$ cat src/rtl/gb_host_arbiter.sv
// Round-robin arbiter sharing one ghostbus host port between two masters.
// One transaction in flight at a time; strobes, acks and read data are all registered.
module gb_host_arbiter #(
    parameter int AW         = 24,
    parameter int DW         = 32,
    parameter int RD_LATENCY = 2
) (
    input  logic          gb_clk,
    input  logic          gb_rst,
    input  logic          a_req,
    input  logic          a_we,
    input  logic [AW-1:0] a_addr,
    input  logic [DW-1:0] a_wdata,
    output logic          a_ack,
    output logic [DW-1:0] a_rdata,
    input  logic          b_req,
    input  logic          b_we,
    input  logic [AW-1:0] b_addr,
    input  logic [DW-1:0] b_wdata,
    output logic          b_ack,
    output logic [DW-1:0] b_rdata,
    output logic [AW-1:0] gb_addr,
    output logic [DW-1:0] gb_wdata,
    output logic          gb_wen,
    output logic          gb_rstb,
    input  logic [DW-1:0] gb_rdata,
    output logic          busy,
    output logic [1:0]    o_dbg_state
);
    // Handshake: a master raises req with we/addr/wdata stable and holds it until
    // its one-cycle ack; req still high in the cycle after ack is a new transaction.
    typedef enum logic [1:0] {
        S_IDLE   = 2'd0,
        S_STROBE = 2'd1,
        S_WAIT   = 2'd2,
        S_ACK    = 2'd3
    } state_t;

    localparam logic [3:0] LAT_M1 = 4'(RD_LATENCY - 1);

    state_t        r_state, w_state_n;
    logic [3:0]    r_cnt, w_cnt_n;
    logic          r_gnt_b, w_gnt_b_n;
    logic          r_last_b, w_last_b_n;
    logic          r_we, w_we_n;
    logic [AW-1:0] r_addr, w_addr_n;
    logic [DW-1:0] r_wdata, w_wdata_n;
    logic          r_wen, w_wen_n;
    logic          r_rstb, w_rstb_n;
    logic          r_a_ack, w_a_ack_n;
    logic          r_b_ack, w_b_ack_n;
    logic [DW-1:0] r_a_rdata, w_a_rdata_n;
    logic [DW-1:0] r_b_rdata, w_b_rdata_n;
    logic          r_busy, w_busy_n;
    logic          w_pick_b;
    logic          w_sel_we;

    // B wins when it is alone, or when both request and A was served last.
    assign w_pick_b = b_req & (~a_req | ~r_last_b);
    assign w_sel_we = w_pick_b ? b_we : a_we;

    always_comb begin
        w_state_n   = r_state;
        w_cnt_n     = r_cnt;
        w_gnt_b_n   = r_gnt_b;
        w_last_b_n  = r_last_b;
        w_we_n      = r_we;
        w_addr_n    = r_addr;
        w_wdata_n   = r_wdata;
        w_wen_n     = 1'b0;
        w_rstb_n    = 1'b0;
        w_a_ack_n   = 1'b0;
        w_b_ack_n   = 1'b0;
        w_a_rdata_n = r_a_rdata;
        w_b_rdata_n = r_b_rdata;
        w_busy_n    = r_busy;
        case (r_state)
            S_IDLE: begin
                if (a_req || b_req) begin
                    w_gnt_b_n  = w_pick_b;
                    w_last_b_n = w_pick_b;
                    w_we_n     = w_sel_we;
                    w_addr_n   = w_pick_b ? b_addr : a_addr;
                    w_wdata_n  = w_pick_b ? b_wdata : a_wdata;
                    w_wen_n    = w_sel_we;
                    w_rstb_n   = ~w_sel_we;
                    w_busy_n   = 1'b1;
                    w_state_n  = S_STROBE;
                end
            end
            S_STROBE: begin
                if (r_we) begin
                    w_a_ack_n = ~r_gnt_b;
                    w_b_ack_n = r_gnt_b;
                    w_state_n = S_ACK;
                end else begin
                    w_cnt_n   = LAT_M1;
                    w_state_n = S_WAIT;
                end
            end
            S_WAIT: begin
                if (r_cnt == 4'd0) begin
                    if (r_gnt_b) w_b_rdata_n = gb_rdata;
                    else         w_a_rdata_n = gb_rdata;
                    w_a_ack_n = ~r_gnt_b;
                    w_b_ack_n = r_gnt_b;
                    w_state_n = S_ACK;
                end else begin
                    w_cnt_n = r_cnt - 4'd1;
                end
            end
            S_ACK: begin
                w_busy_n  = 1'b0;
                w_state_n = S_IDLE;
            end
            default: w_state_n = S_IDLE;
        endcase
    end

    always_ff @(posedge gb_clk or posedge gb_rst) begin
        if (gb_rst) begin
            r_state   <= S_IDLE;
            r_cnt     <= 4'd0;
            r_gnt_b   <= 1'b0;
            r_last_b  <= 1'b1;
            r_we      <= 1'b0;
            r_addr    <= '0;
            r_wdata   <= '0;
            r_wen     <= 1'b0;
            r_rstb    <= 1'b0;
            r_a_ack   <= 1'b0;
            r_b_ack   <= 1'b0;
            r_a_rdata <= '0;
            r_b_rdata <= '0;
            r_busy    <= 1'b0;
        end else begin
            r_state   <= w_state_n;
            r_cnt     <= w_cnt_n;
            r_gnt_b   <= w_gnt_b_n;
            r_last_b  <= w_last_b_n;
            r_we      <= w_we_n;
            r_addr    <= w_addr_n;
            r_wdata   <= w_wdata_n;
            r_wen     <= w_wen_n;
            r_rstb    <= w_rstb_n;
            r_a_ack   <= w_a_ack_n;
            r_b_ack   <= w_b_ack_n;
            r_a_rdata <= w_a_rdata_n;
            r_b_rdata <= w_b_rdata_n;
            r_busy    <= w_busy_n;
        end
    end

    assign gb_addr     = r_addr;
    assign gb_wdata    = r_wdata;
    assign gb_wen      = r_wen;
    assign gb_rstb     = r_rstb;
    assign a_ack       = r_a_ack;
    assign b_ack       = r_b_ack;
    assign a_rdata     = r_a_rdata;
    assign b_rdata     = r_b_rdata;
    assign busy        = r_busy;
    assign o_dbg_state = r_state;

endmodule

$ cat config.mk
export PLATFORM = ihp-sg13g2
export DESIGN_NAME = gb_host_arbiter
export DESIGN_NICKNAME = d
export VERILOG_FILES = /design/src/rtl/gb_host_arbiter.sv
export SDC_FILE = /design/constraint.sdc
export NUM_CORES = 1
export LEC_CHECK = 0
export BUFFER_PORTS_ARGS = -buffer_cell sg13g2_buf_1
export CAP_MARGIN = 20
export CORE_UTILIZATION = 51
export CTS_CLUSTER_DIAMETER = 120
export CTS_CLUSTER_SIZE = 7
export DETAILED_ROUTE_END_ITERATION = 8
export PLACE_DENSITY = 0.89
export SYNTH_ARGS = -nofsm -noshare
export SYNTH_HDL_FRONTEND = slang
export SYNTH_SLANG_ARGS = --single-unit
$ cat constraint.sdc
create_clock -name gb_clk -period 11.8 [get_ports gb_clk]
set_clock_uncertainty 0.15 [all_clocks]
set_input_delay 3.54 -clock gb_clk [delete_from_list [all_inputs] [get_ports gb_clk]]
set_output_delay 3.54 -clock gb_clk [all_outputs]
set_load 0.05 [all_outputs]
# Word level (Yosys, flattened, before mapping)
# Cells that the tools add are included.
# totals
register_bits,134
in_bits,150
out_inout_bits,127
elab_cells,61
# op_classes
addsub,1
n_eq_ne,7
mux,22
bitwise,6
n_reduce_logical,11
# ops
operator,count
32-bit two-way mux,1
24-bit two-way mux,1
1-bit two-way mux,11
3-bit AND reduction,3
4-bit two-way mux,2
"2-bit != test, second input constant",4
2-bit case mux with 4 select lines,1
4-bit case mux with 2 select lines,1
1-bit case mux with 2 select lines,3
2-bit AND reduction,3
"2-bit equality test, second input constant",2
4-bit logical NOT,1
2-bit two-way mux,2
1-bit inverter,4
2-bit nonzero test,2
"4-bit by 1-bit subtractor with 4-bit output, second input constant",1
"2-bit by 1-bit equality test with 1-bit output, second input constant",1
2-bit logical NOT,1
1-bit bitwise AND,1
1-bit logical OR,1
1-bit bitwise OR,1

# Logic depth before layout (Yosys ltp)
# Gate-level depths: netlist (run 1).
# logic_depth
ltp_word,7
mapped_depth,7
ltp_nobuf,3

# Worst setup path after synthesis (run 1)
# OpenSTA, ideal clock, no wires.
# synth_timing
path_type,input to register
start,input a_req
end,register r_wdata[0] (netlist: gb_wdata[0])
setup_time_ns,0.122
arrival_ns,4.129
required_time_ns,11.528
path_slack_ns,7.399
path_stages,7
n_path_buf,4
path_cell_list,buf_4 -> nand2b_1 -> buf_2 -> buf_2 -> buf_2 -> nand4_1 -> nand3_1
# synth_between
elab_chain_cells,4
elab_cells_between_ends,6
classes_between,mux (1); bitwise (3); reduce/logical (2)
# synth_rtl
element,line,rtl
"start, declared",10,"input logic a_req,"
1-bit inverter,59,assign w_pick_b = b_req & (~a_req | ~r_last_b);
1-bit bitwise OR,59,
1-bit bitwise AND,59,
32-bit two-way mux,84,w_wdata_n = w_pick_b ? b_wdata : a_wdata;
"end signal, assigned",143,r_wdata <= w_wdata_n;
"end, declared",47,"logic [DW-1:0] r_wdata, w_wdata_n;"
# Parallel ways exist; a longest one is shown, timed or not.
# A chain may end at the register's enable or synchronous reset.

# Final worst setup path (run 1)
# layout_timing
start,input a_req
end,register r_wdata[3] (netlist: gb_wdata[3])
# The elaborated chain is that of the path after synthesis.

==> results of run 1 <==
[worst paths after layout]
| kind | startpoint | to | cells after the start |
|---|---|---|---|
| max | a_req | gb_wdata[3]$_DFFE_PP0P_ | 9 |
| min | r_gnt_b$_DFFE_PP0P_ | a_ack$_DFF_PP0_ | 1 |
| max reg2reg | o_dbg_state[1]$_DFFE_PP0P_ | gb_wdata[29]$_DFFE_PP0P_ | 8 |
| min reg2reg | r_gnt_b$_DFFE_PP0P_ | a_ack$_DFF_PP0_ | 1 |
| max in group asynchronous | gb_rst | b_rdata[11]$_DFFE_PP0P_ | 6 |
| min in group asynchronous | gb_rst | b_rdata[15]$_DFFE_PP0P_ | 2 |
[flip-flops by register name, indices dropped and copies added (netlist names), 2 cells and up]
name / cells
gb_wdata: 32
r_cnt: 4
a_rdata: 32
gb_addr: 24
o_dbg_state: 2
b_rdata: 32
[report_power, final]
group / internal (µW) / total (µW) / switching (µW)
Clock: 403 / 570 / 167
Sequential: 915 / 998 / 83.5
Combinational: 224 / 816 / 592
Total: 1540 / 2380 / 843
[cells by family (layout without fill, tap and decap cells)]
family,count (synthesis),in the layout
AO/OA/AOI/OAI,71,71
buffers and inverters,72,439
XOR/XNOR,1,1
flip-flops,134,134
multiplexers,65,65
AND/OR/NAND/NOR,203,203
[through the flow]
stage	area [µm²]	hold slack [ns]	utilization	worst slack [ns]	total power (µW)
2_1_floorplan	11200	0.103	-	5.61	1600
3_3_place_gp	13200	0.135	0.625	6.79	1790
3_5_place_dp	13200	0.133	0.625	6.73	1810
4_1_cts	14800	0.144	0.698	7.09	2390
5_1_grt	14800	0.171	0.698	6.96	2480
6_report	14800	0.141	0.698	7.06	2380
[layout make-up]
class | count | area, µm²
clock buffer | 49 | 1500
multi-input combinational | 340 | 3890
inverter | 8 | 43.5
clock inverter | 6 | 32.7
fill | 916 | 6400
sequential | 134 | 6560
timing repair buffer | 376 | 2730
[Yosys cell counts]
master    number
nand2b_1       4
nand4_1      114
buf_1         37
nor2b_1        2
mux2_1        65
a22oi_1        3
nor2_1         5
a21o_1         1
buf_2         13
o21ai_1       63
a21oi_1        3
or2_1          1
xor2_1         1
nand3_1       62
a221oi_1       1
inv_1          8
nor2b_2        1
nor4_1         2
nand2_1        7
or3_1          1
buf_8          7
and2_1         2
dfrbpq_1     134
and3_1         1
nor3_1         1
buf_4          7
[worst max-delay path, delay by kind of cell]
| family | cells | cell delay, ns |
|---|---|---|
| buf+inv | 6 | 0.93 |
| simple gates | 3 | 0.36 |
[per-layer routing]
metal,up-vias,global-route usage,wire [µm]
Metal1,2901,-,-
Metal2,2690,0.273,14000
Metal3,173,0.195,14000
Metal4,2,0.00282,922
Metal5,-,0,11
==> flow_summary.yaml, run 1 <==
status:
  violations: "fanout limit"
  outcome: "finished with violations"
cts:
  cts_buffers: 49
  cts_root_buffer: "buf_8"
  post_cts_resized: 0
  cts_tree: "built"
  cts_buffer_depth: 3
  cts_setup_buffers: 0
  htree_num_levels: 5
  clkSinkCount: 134
  clk_latency_ns: 0.37
  hold_buffers: 0
  path_clk_slew_ns: 0.02
yosys:
  postSynthAreaPerCell_um2: 20.4
  synthXorXnorAreaFrac: 0.00130
  yosys.area.top_type: "dfrbpq_1"
  ys_seq_area_frac: 0.588
  yosysTopAreaCellShare: 0.588
  synthesis.area_mm2: 0.0112
  synth_mux_area_frac: 0.106
  synthCells: 546
  synthSimpleGateAreaFrac: 0.183
  syn-num-nets: 696
  synthTopCellsByArea: "dfrbpq_1 59%, nand4_1 11%, mux2_1 11%"
  synth_comb_area_leader: "simple AND/OR/NAND/NOR gates"
  synth_seq_cells: 134
  yosysWarnings: 1
  ys_types: 26
  synth_compound_area_frac: 0.0590
sta:
  rsz0062_at_grt: "no"
  fanout_violations: 1
  finalSetupTns_ns: 0
  maxSlewHeadroom: 0.860
  final_hold_viol_count: 0
  min_period_over_period: 0.401
  period_needed_ns: 4.74
  drv_slew: 0
  fmax_mhz: 211
  finalSetupViolations: 0
  worst_pin_slew_ns: 0.352
floorplan:
  initial_utilization: 0.527
  taps: 0
  die_w_um: 183
  die_area_mm2: 0.0335
  core_area_mm2: 0.0212
  rows: 38
  die-height_um: 183
  io_pins: 277
power:
  powerDensity_mw_per_mm2: 161
  ir_drop_mv: 1.49
  power_leakage_uw: 0.521
cells_and_area:
  final_common_cell: "buf_1"
  fin_nets: 1059
  insertedDiodeCount: 0
  final_cells: 913
  drive_above_1_share: 0.0548
  area_growth_pct: 32.4
  final_cell_mix: "376 x buf_1, 134 x dfrbpq_1, 114 x nand4_1"
routing:
  drtPass1Iterations: 5
  totalWireLength_um: 29000
  viasPerCell: 6.32
  drt_iter0_markers: 383
  post_drt_wl_per_cell_um: 31.8
  remaining_drc_errors: 0
  ant_nets: 0
  vias: 5766
critical_path:
  worstPathRequired_ns: 11.89
  critical-path-max-stage-delay_ns: 0.21
  path_cells: "buf_1, nand2b_1, buf_1, buf_1, buf_1, buf_1, buf_1, nand4_1, nand3_1"
  crit_fanout: 8
  cp-end-kind: "flop"
  cp_slowest_cell: "buf_1"
  crit_type: "input pin to flop"
  cp-start-kind: "input pin"
  arrival_ns: 4.82
  cp_common_cell: "buf_1"
  regToRegSetupSlack_ns: 9.89
placement:
  dp.cells: 858
  io_buffers: 276
  globalplace.congestion: 0.621
  dp_hpwl_um: 23100
run:
  maxCapViolCount: 0
global_routing:
  overflow: 0
  grt_pass1_wl_um: 43900
  antenna_found_initial: 0
  grt_max_degree: 17
  grt_usage: 0.116
  grt_pass1_vias: 6014
min_path:
  hp-class: "flop to flop"
No activity file was read; power rests on OpenSTA's default activity.
==> inputs of run 2 (changes only) <==
- CORE_UTILIZATION: 51 -> 50
- PLACE_DENSITY: 0.89 -> 0.88
- clock period: 11.8 -> 4.5 ns (I/O delays scaled with it)
==> run 2 against run 1 <==
The flow still finishes with violations (fanout limit). Total power grew to 2.6 times the previous value. Design area about the same. Clock-buffer cell count is the same. Utilization fell by 2.4 points. Global-route usage fell by 0.35 points. Register-to-register slack got worse by 7.4 ns.
==> flow_summary.yaml, run 2 (synthesis gave the netlist of run 1 again) <==
cts:
  cts_buffer_depth: 3
  clkSinkCount: 134
  path_clk_slew_ns: 0.02
  cts_tree: "built"
  hold_buffers: 0
  post_cts_resized: 0
  clk_latency_ns: 0.36
  cts_setup_buffers: 0
  cts_buffers: 49
  htree_num_levels: 5
  cts_root_buffer: "buf_8"
cells_and_area:
  insertedDiodeCount: 0
  area_growth_pct: 32.5
  fin_nets: 1060
  drive_above_1_share: 0.0558
  final.fill_count: 975
  utilization: 0.674
  final_common_cell: "buf_1"
  final_cell_mix: "376 x buf_1, 134 x dfrbpq_1, 114 x nand4_1"
routing:
  drtPass1Iterations: 6
  vias: 5761
  highest_layer: "Metal4"
  drt_iter0_markers: 484
  metal2_length_um: 13400
  ant_nets: 0
  totalWireLength_um: 28900
  viasPerCell: 6.30
  metal4_length_um: 1500
  metal3_length_um: 14000
  remaining_drc_errors: 0
  post_drt_wl_per_cell_um: 31.6
floorplan:
  initial_utilization: 0.509
  die_area_mm2: 0.0340
  core_area_mm2: 0.0219
  rows: 39
  io_pins: 277
  die_w_um: 184
  die-height_um: 184
  taps: 0
status:
  violations: "fanout limit"
  outcome: "finished with violations"
sta:
  drv_slew: 0
  worst_pin_slew_ns: 0.371
  fmax_mhz: 403
  min_period_over_period: 0.552
  maxSlewHeadroom: 0.852
  period_needed_ns: 2.48
  rsz0062_at_grt: "no"
  finalSetupTns_ns: 0
  fanout_violations: 1
  finalSetupViolations: 0
  final_hold_viol_count: 0
placement:
  io_buffers: 276
  globalplace.congestion: 0.620
  dp_hpwl_um: 23100
power:
  pwr-share-comb: 0.343
  switching_power_uw: 2190
  powerDensity_mw_per_mm2: 422
  p_int_uw: 4040
  p_clk_frac: 0.239
  seqPwrFrac: 0.419
  ir_drop_mv: 3.37
  power_leakage_uw: 0.568
  swShare: 0.351
critical_path:
  rr_startpoint: "o_dbg_state[1]$_DFFE_PP0P_"
  cp-start-kind: "input pin"
  cp-startpoint: "gb_rst"
  crit_fanout: 8
  crit_type: "input pin to asynchronous set/reset pin"
  cp-end-kind: "asynchronous set/reset pin"
  arrival_ns: 2.50
  worstPathRequired_ns: 4.53
global_routing:
  grt_pass1_vias: 6009
  antenna_found_initial: 0
  grt_usage: 0.112
  grt_pass1_wl_um: 43300
  overflow: 0
  grt_max_degree: 17
min_path:
  min_from: "r_gnt_b$_DFFE_PP0P_"
  hp-class: "flop to flop"
run:
  maxCapViolCount: 0
run 2: changes by cell type in the layout (fill, tap and decap cells not counted):
cell   before  now
buf_2       0    1
run 2: power by group through the flow:
stage	combinational (µW)	clock (µW)	sequential [µW]
detailed placement	2120	0	2610
global route	2270	1550	2650
global placement	2090	0	2600
CTS	2140	1500	2610
finish	2130	1490	2610
floorplan	753	0	3450
run 2: layout make-up:
cell class / count / area (µm²) / area share
clock inverters: 6 / 32.7 / 0.00221
multi-input cells: 340 / 3890 / 0.264
inverters: 8 / 43.5 / 0.00295
repair buffers: 377 / 2740 / 0.185
flip-flops and latches: 134 / 6560 / 0.444
clock buffers: 49 / 1500 / 0.102
run 2: worst paths after layout:
path	endpoint	slack (ns)	depth (start not counted)
hold reg to reg	a_ack$_DFF_PP0_	0.15	1
setup / recovery	gb_addr[8]$_DFFE_PP0P_	2.02	6
max in group gb_clk	gb_addr[0]$_DFFE_PP0P_	2.02	8
hold / removal	a_ack$_DFF_PP0_	0.15	1
min in group asynchronous	b_rdata[1]$_DFFE_PP0P_	1.21	2
setup reg to reg	b_rdata[29]$_DFFE_PP0P_	2.47	6
run 2: worst max-delay path: stages:
cell and delay (ns):
buf_1 0.06, inv_1 0.16, buf_1 0.24, buf_1 0.24, buf_1 0.20, buf_1 0.24
run 2: metal layers:
metal | track usage | vias up
Metal5 | 0 | -
Metal4 | 0.00728 | 0
Metal3 | 0.187 | 227
Metal2 | 0.263 | 2623
Metal1 | - | 2911
run 2: stage by stage:
step / hold slack [ns] / instances / cell area [µm²] / total power, µW / setup slack (ns)
2_1_floorplan: 0.103 / 546 / 11200 / 4210 / 0.503
3_3_place_gp: 0.137 / 859 / 13200 / 4690 / 1.74
3_5_place_dp: 0.148 / 859 / 13200 / 4730 / 1.65
4_1_cts: 0.155 / 914 / 14800 / 6250 / 2.03
5_1_grt: 0.172 / 914 / 14800 / 6470 / 1.88
6_report: 0.148 / 914 / 14800 / 6230 / 2.02
==> inputs of run 3 (changes only) <==
- clock period: 4.5 -> 2.6 ns (I/O delays scaled with it)
==> run 3 against run 2 <==
Highest routed layer is now Metal5. Global-route usage increased by 0.26 points. Wire length increased by 2.2%. Sequential power increased by 73%. Sequential share of layout area decreased by 0.34 points. The run still ends with fanout limit unresolved. Setup slack got worse by 1.3 ns. First-iteration DRC count decreased by 24%.
==> flow_summary.yaml, run 3 (synthesis gave the netlist of run 1 again) <==
cts:
  path_clk_slew_ns: 0.02
  cts_buffers: 49
  cts_setup_buffers: 0
  clk_latency_ns: 0.36
  post_cts_resized: 0
  cts_buffer_depth: 3
  cts_root_buffer: "buf_8"
  cts_tree: "built"
  clkSinkCount: 134
  hold_buffers: 0
  htree_num_levels: 5
cells_and_area:
  area_growth_pct: 33.5
  drive_above_1_share: 0.0625
  final_common_cell: "buf_1"
  final.fill_count: 986
  multiInputGateArea_mm2: 0.00389
  final_cell_mix: "384 x buf_1, 134 x dfrbpq_1, 114 x nand4_1"
  seq_area_mm2: 0.00656
  design_area_mm2: 0.0149
  utilization: 0.679
  fin_nets: 1074
  insertedDiodeCount: 0
status:
  violations: "fanout limit"
  outcome: "finished with violations"
sta:
  worst_pin_slew_ns: 0.610
  fmax_mhz: 543
  drv_slew: 0
  finalSetupViolations: 0
  fanout_violations: 1
  final_hold_viol_count: 0
  min_period_over_period: 0.708
  maxSlewHeadroom: 0.757
  rsz0062_at_grt: "no"
  period_needed_ns: 1.84
  finalSetupTns_ns: 0
critical_path:
  worstPathRequired_ns: 1.67
  arrival_ns: 0.91
  path_delay_family: "buffers and inverters"
  cp_slowest_cell: "buf_1"
  crit_fanout: 8
  critical-path-max-stage-delay_ns: 0.28
  crit_type: "flop to primary output"
  cp-end-kind: "primary output"
  crit_buf_inv: 1
  path_cells: "buf_1"
  cp-start-kind: "flop"
floorplan:
  rows: 39
  taps: 0
  die_area_mm2: 0.0340
  core_area_mm2: 0.0219
  die_w_um: 184
  die-height_um: 184
  io_pins: 277
  initial_utilization: 0.509
global_routing:
  grt_max_degree: 17
  overflow: 0
  grt_pass1_wl_um: 44300
  grt_pass1_vias: 6068
  antenna_found_initial: 0
  grt_usage: 0.115
power:
  p_int_uw: 7020
  ir_drop_mv: 8.33
  p_clk_frac: 0.238
  switching_power_uw: 3840
  seqPwrFrac: 0.416
  pwr-share-comb: 0.346
  power_leakage_uw: 0.560
  swShare: 0.354
  powerDensity_mw_per_mm2: 730
routing:
  remaining_drc_errors: 0
  vias: 5849
  post_drt_wl_per_cell_um: 31.8
  drtPass1Iterations: 4
  drt_iter0_markers: 369
  ant_nets: 0
  viasPerCell: 6.30
  totalWireLength_um: 29500
run:
  maxCapViolCount: 0
placement:
  io_buffers: 276
  post_dp_cell_area_mm2: 0.0134
  globalplace.congestion: 0.618
  dp_hpwl_um: 23100
min_path:
  hp-class: "flop to flop"
## run 3: cell count changes in the layout (fill, tap and decap cells not counted), sizes merged
cell | before | now
buf | 426 | 440
## run 3: worst reg2reg max path: cells and delay by family (launching register included)
kind | cells | stage delay (ns)
muxes | 1 | 0.19
buffers and inverters | 1 | 0.32
and+or+nand+nor | 2 | 0.78
DFF | 1 | 0.27
## run 3: layer usage
layer / global-route usage / wire length, µm
Metal3: 0.195 / 14700
Metal2: 0.266 / 14000
Metal4: 0.00199 / 696
Metal5: 0.00240 / 186
## run 3: per-stage QoR
stage / setup WS, ns / hold slack, ns / total power, µW / std cells
3_3_place_gp: 0.624 / 0.140 / 8150 / 873
6_report: 0.759 / 0.144 / 10900 / 928
3_5_place_dp: 0.572 / 0.135 / 8240 / 873
2_1_floorplan: 0.291 / 0.103 / 7260 / 546
4_1_cts: 0.733 / 0.138 / 10900 / 928
5_1_grt: 0.635 / 0.165 / 11300 / 928
## run 3: power groups by stage
stage               logic [µW]  clock network [µW]  registers (µW)
floorplan                 1300                   0            5960
global placement          3650                   0            4500
detailed placement        3720                   0            4520
CTS                       3760                2610            4520
global route              3970                2710            4590
finish                    3760                2590            4520
## run 3: cell type report
type,count,area share
flip-flops and latches,134,0.441
multi-input cells,340,0.261
repair buffers,391,0.191
clock buffers,49,0.101
inverters,8,0.00305
clock inverters,6,0.00219
## run 3: final timing paths
check / from / endpoint / slack [ns] / cells past startpoint
min in group asynchronous: gb_rst / r_cnt[3]$_DFFE_PP0P_ / 0.57 / 2
min reg2reg: busy$_DFFE_PP0P_ / busy$_DFFE_PP0P_ / 0.14 / 2
max in group asynchronous: gb_rst / b_rdata[27]$_DFFE_PP0P_ / 1.16 / 5
min: busy$_DFFE_PP0P_ / busy$_DFFE_PP0P_ / 0.14 / 2
max reg2reg: o_dbg_state[1]$_DFFE_PP0P_ / a_rdata[19]$_DFFE_PP0P_ / 0.77 / 4
max: o_dbg_state[1]$_DFFE_PP0P_ / o_dbg_state[1] / 0.76 / 1
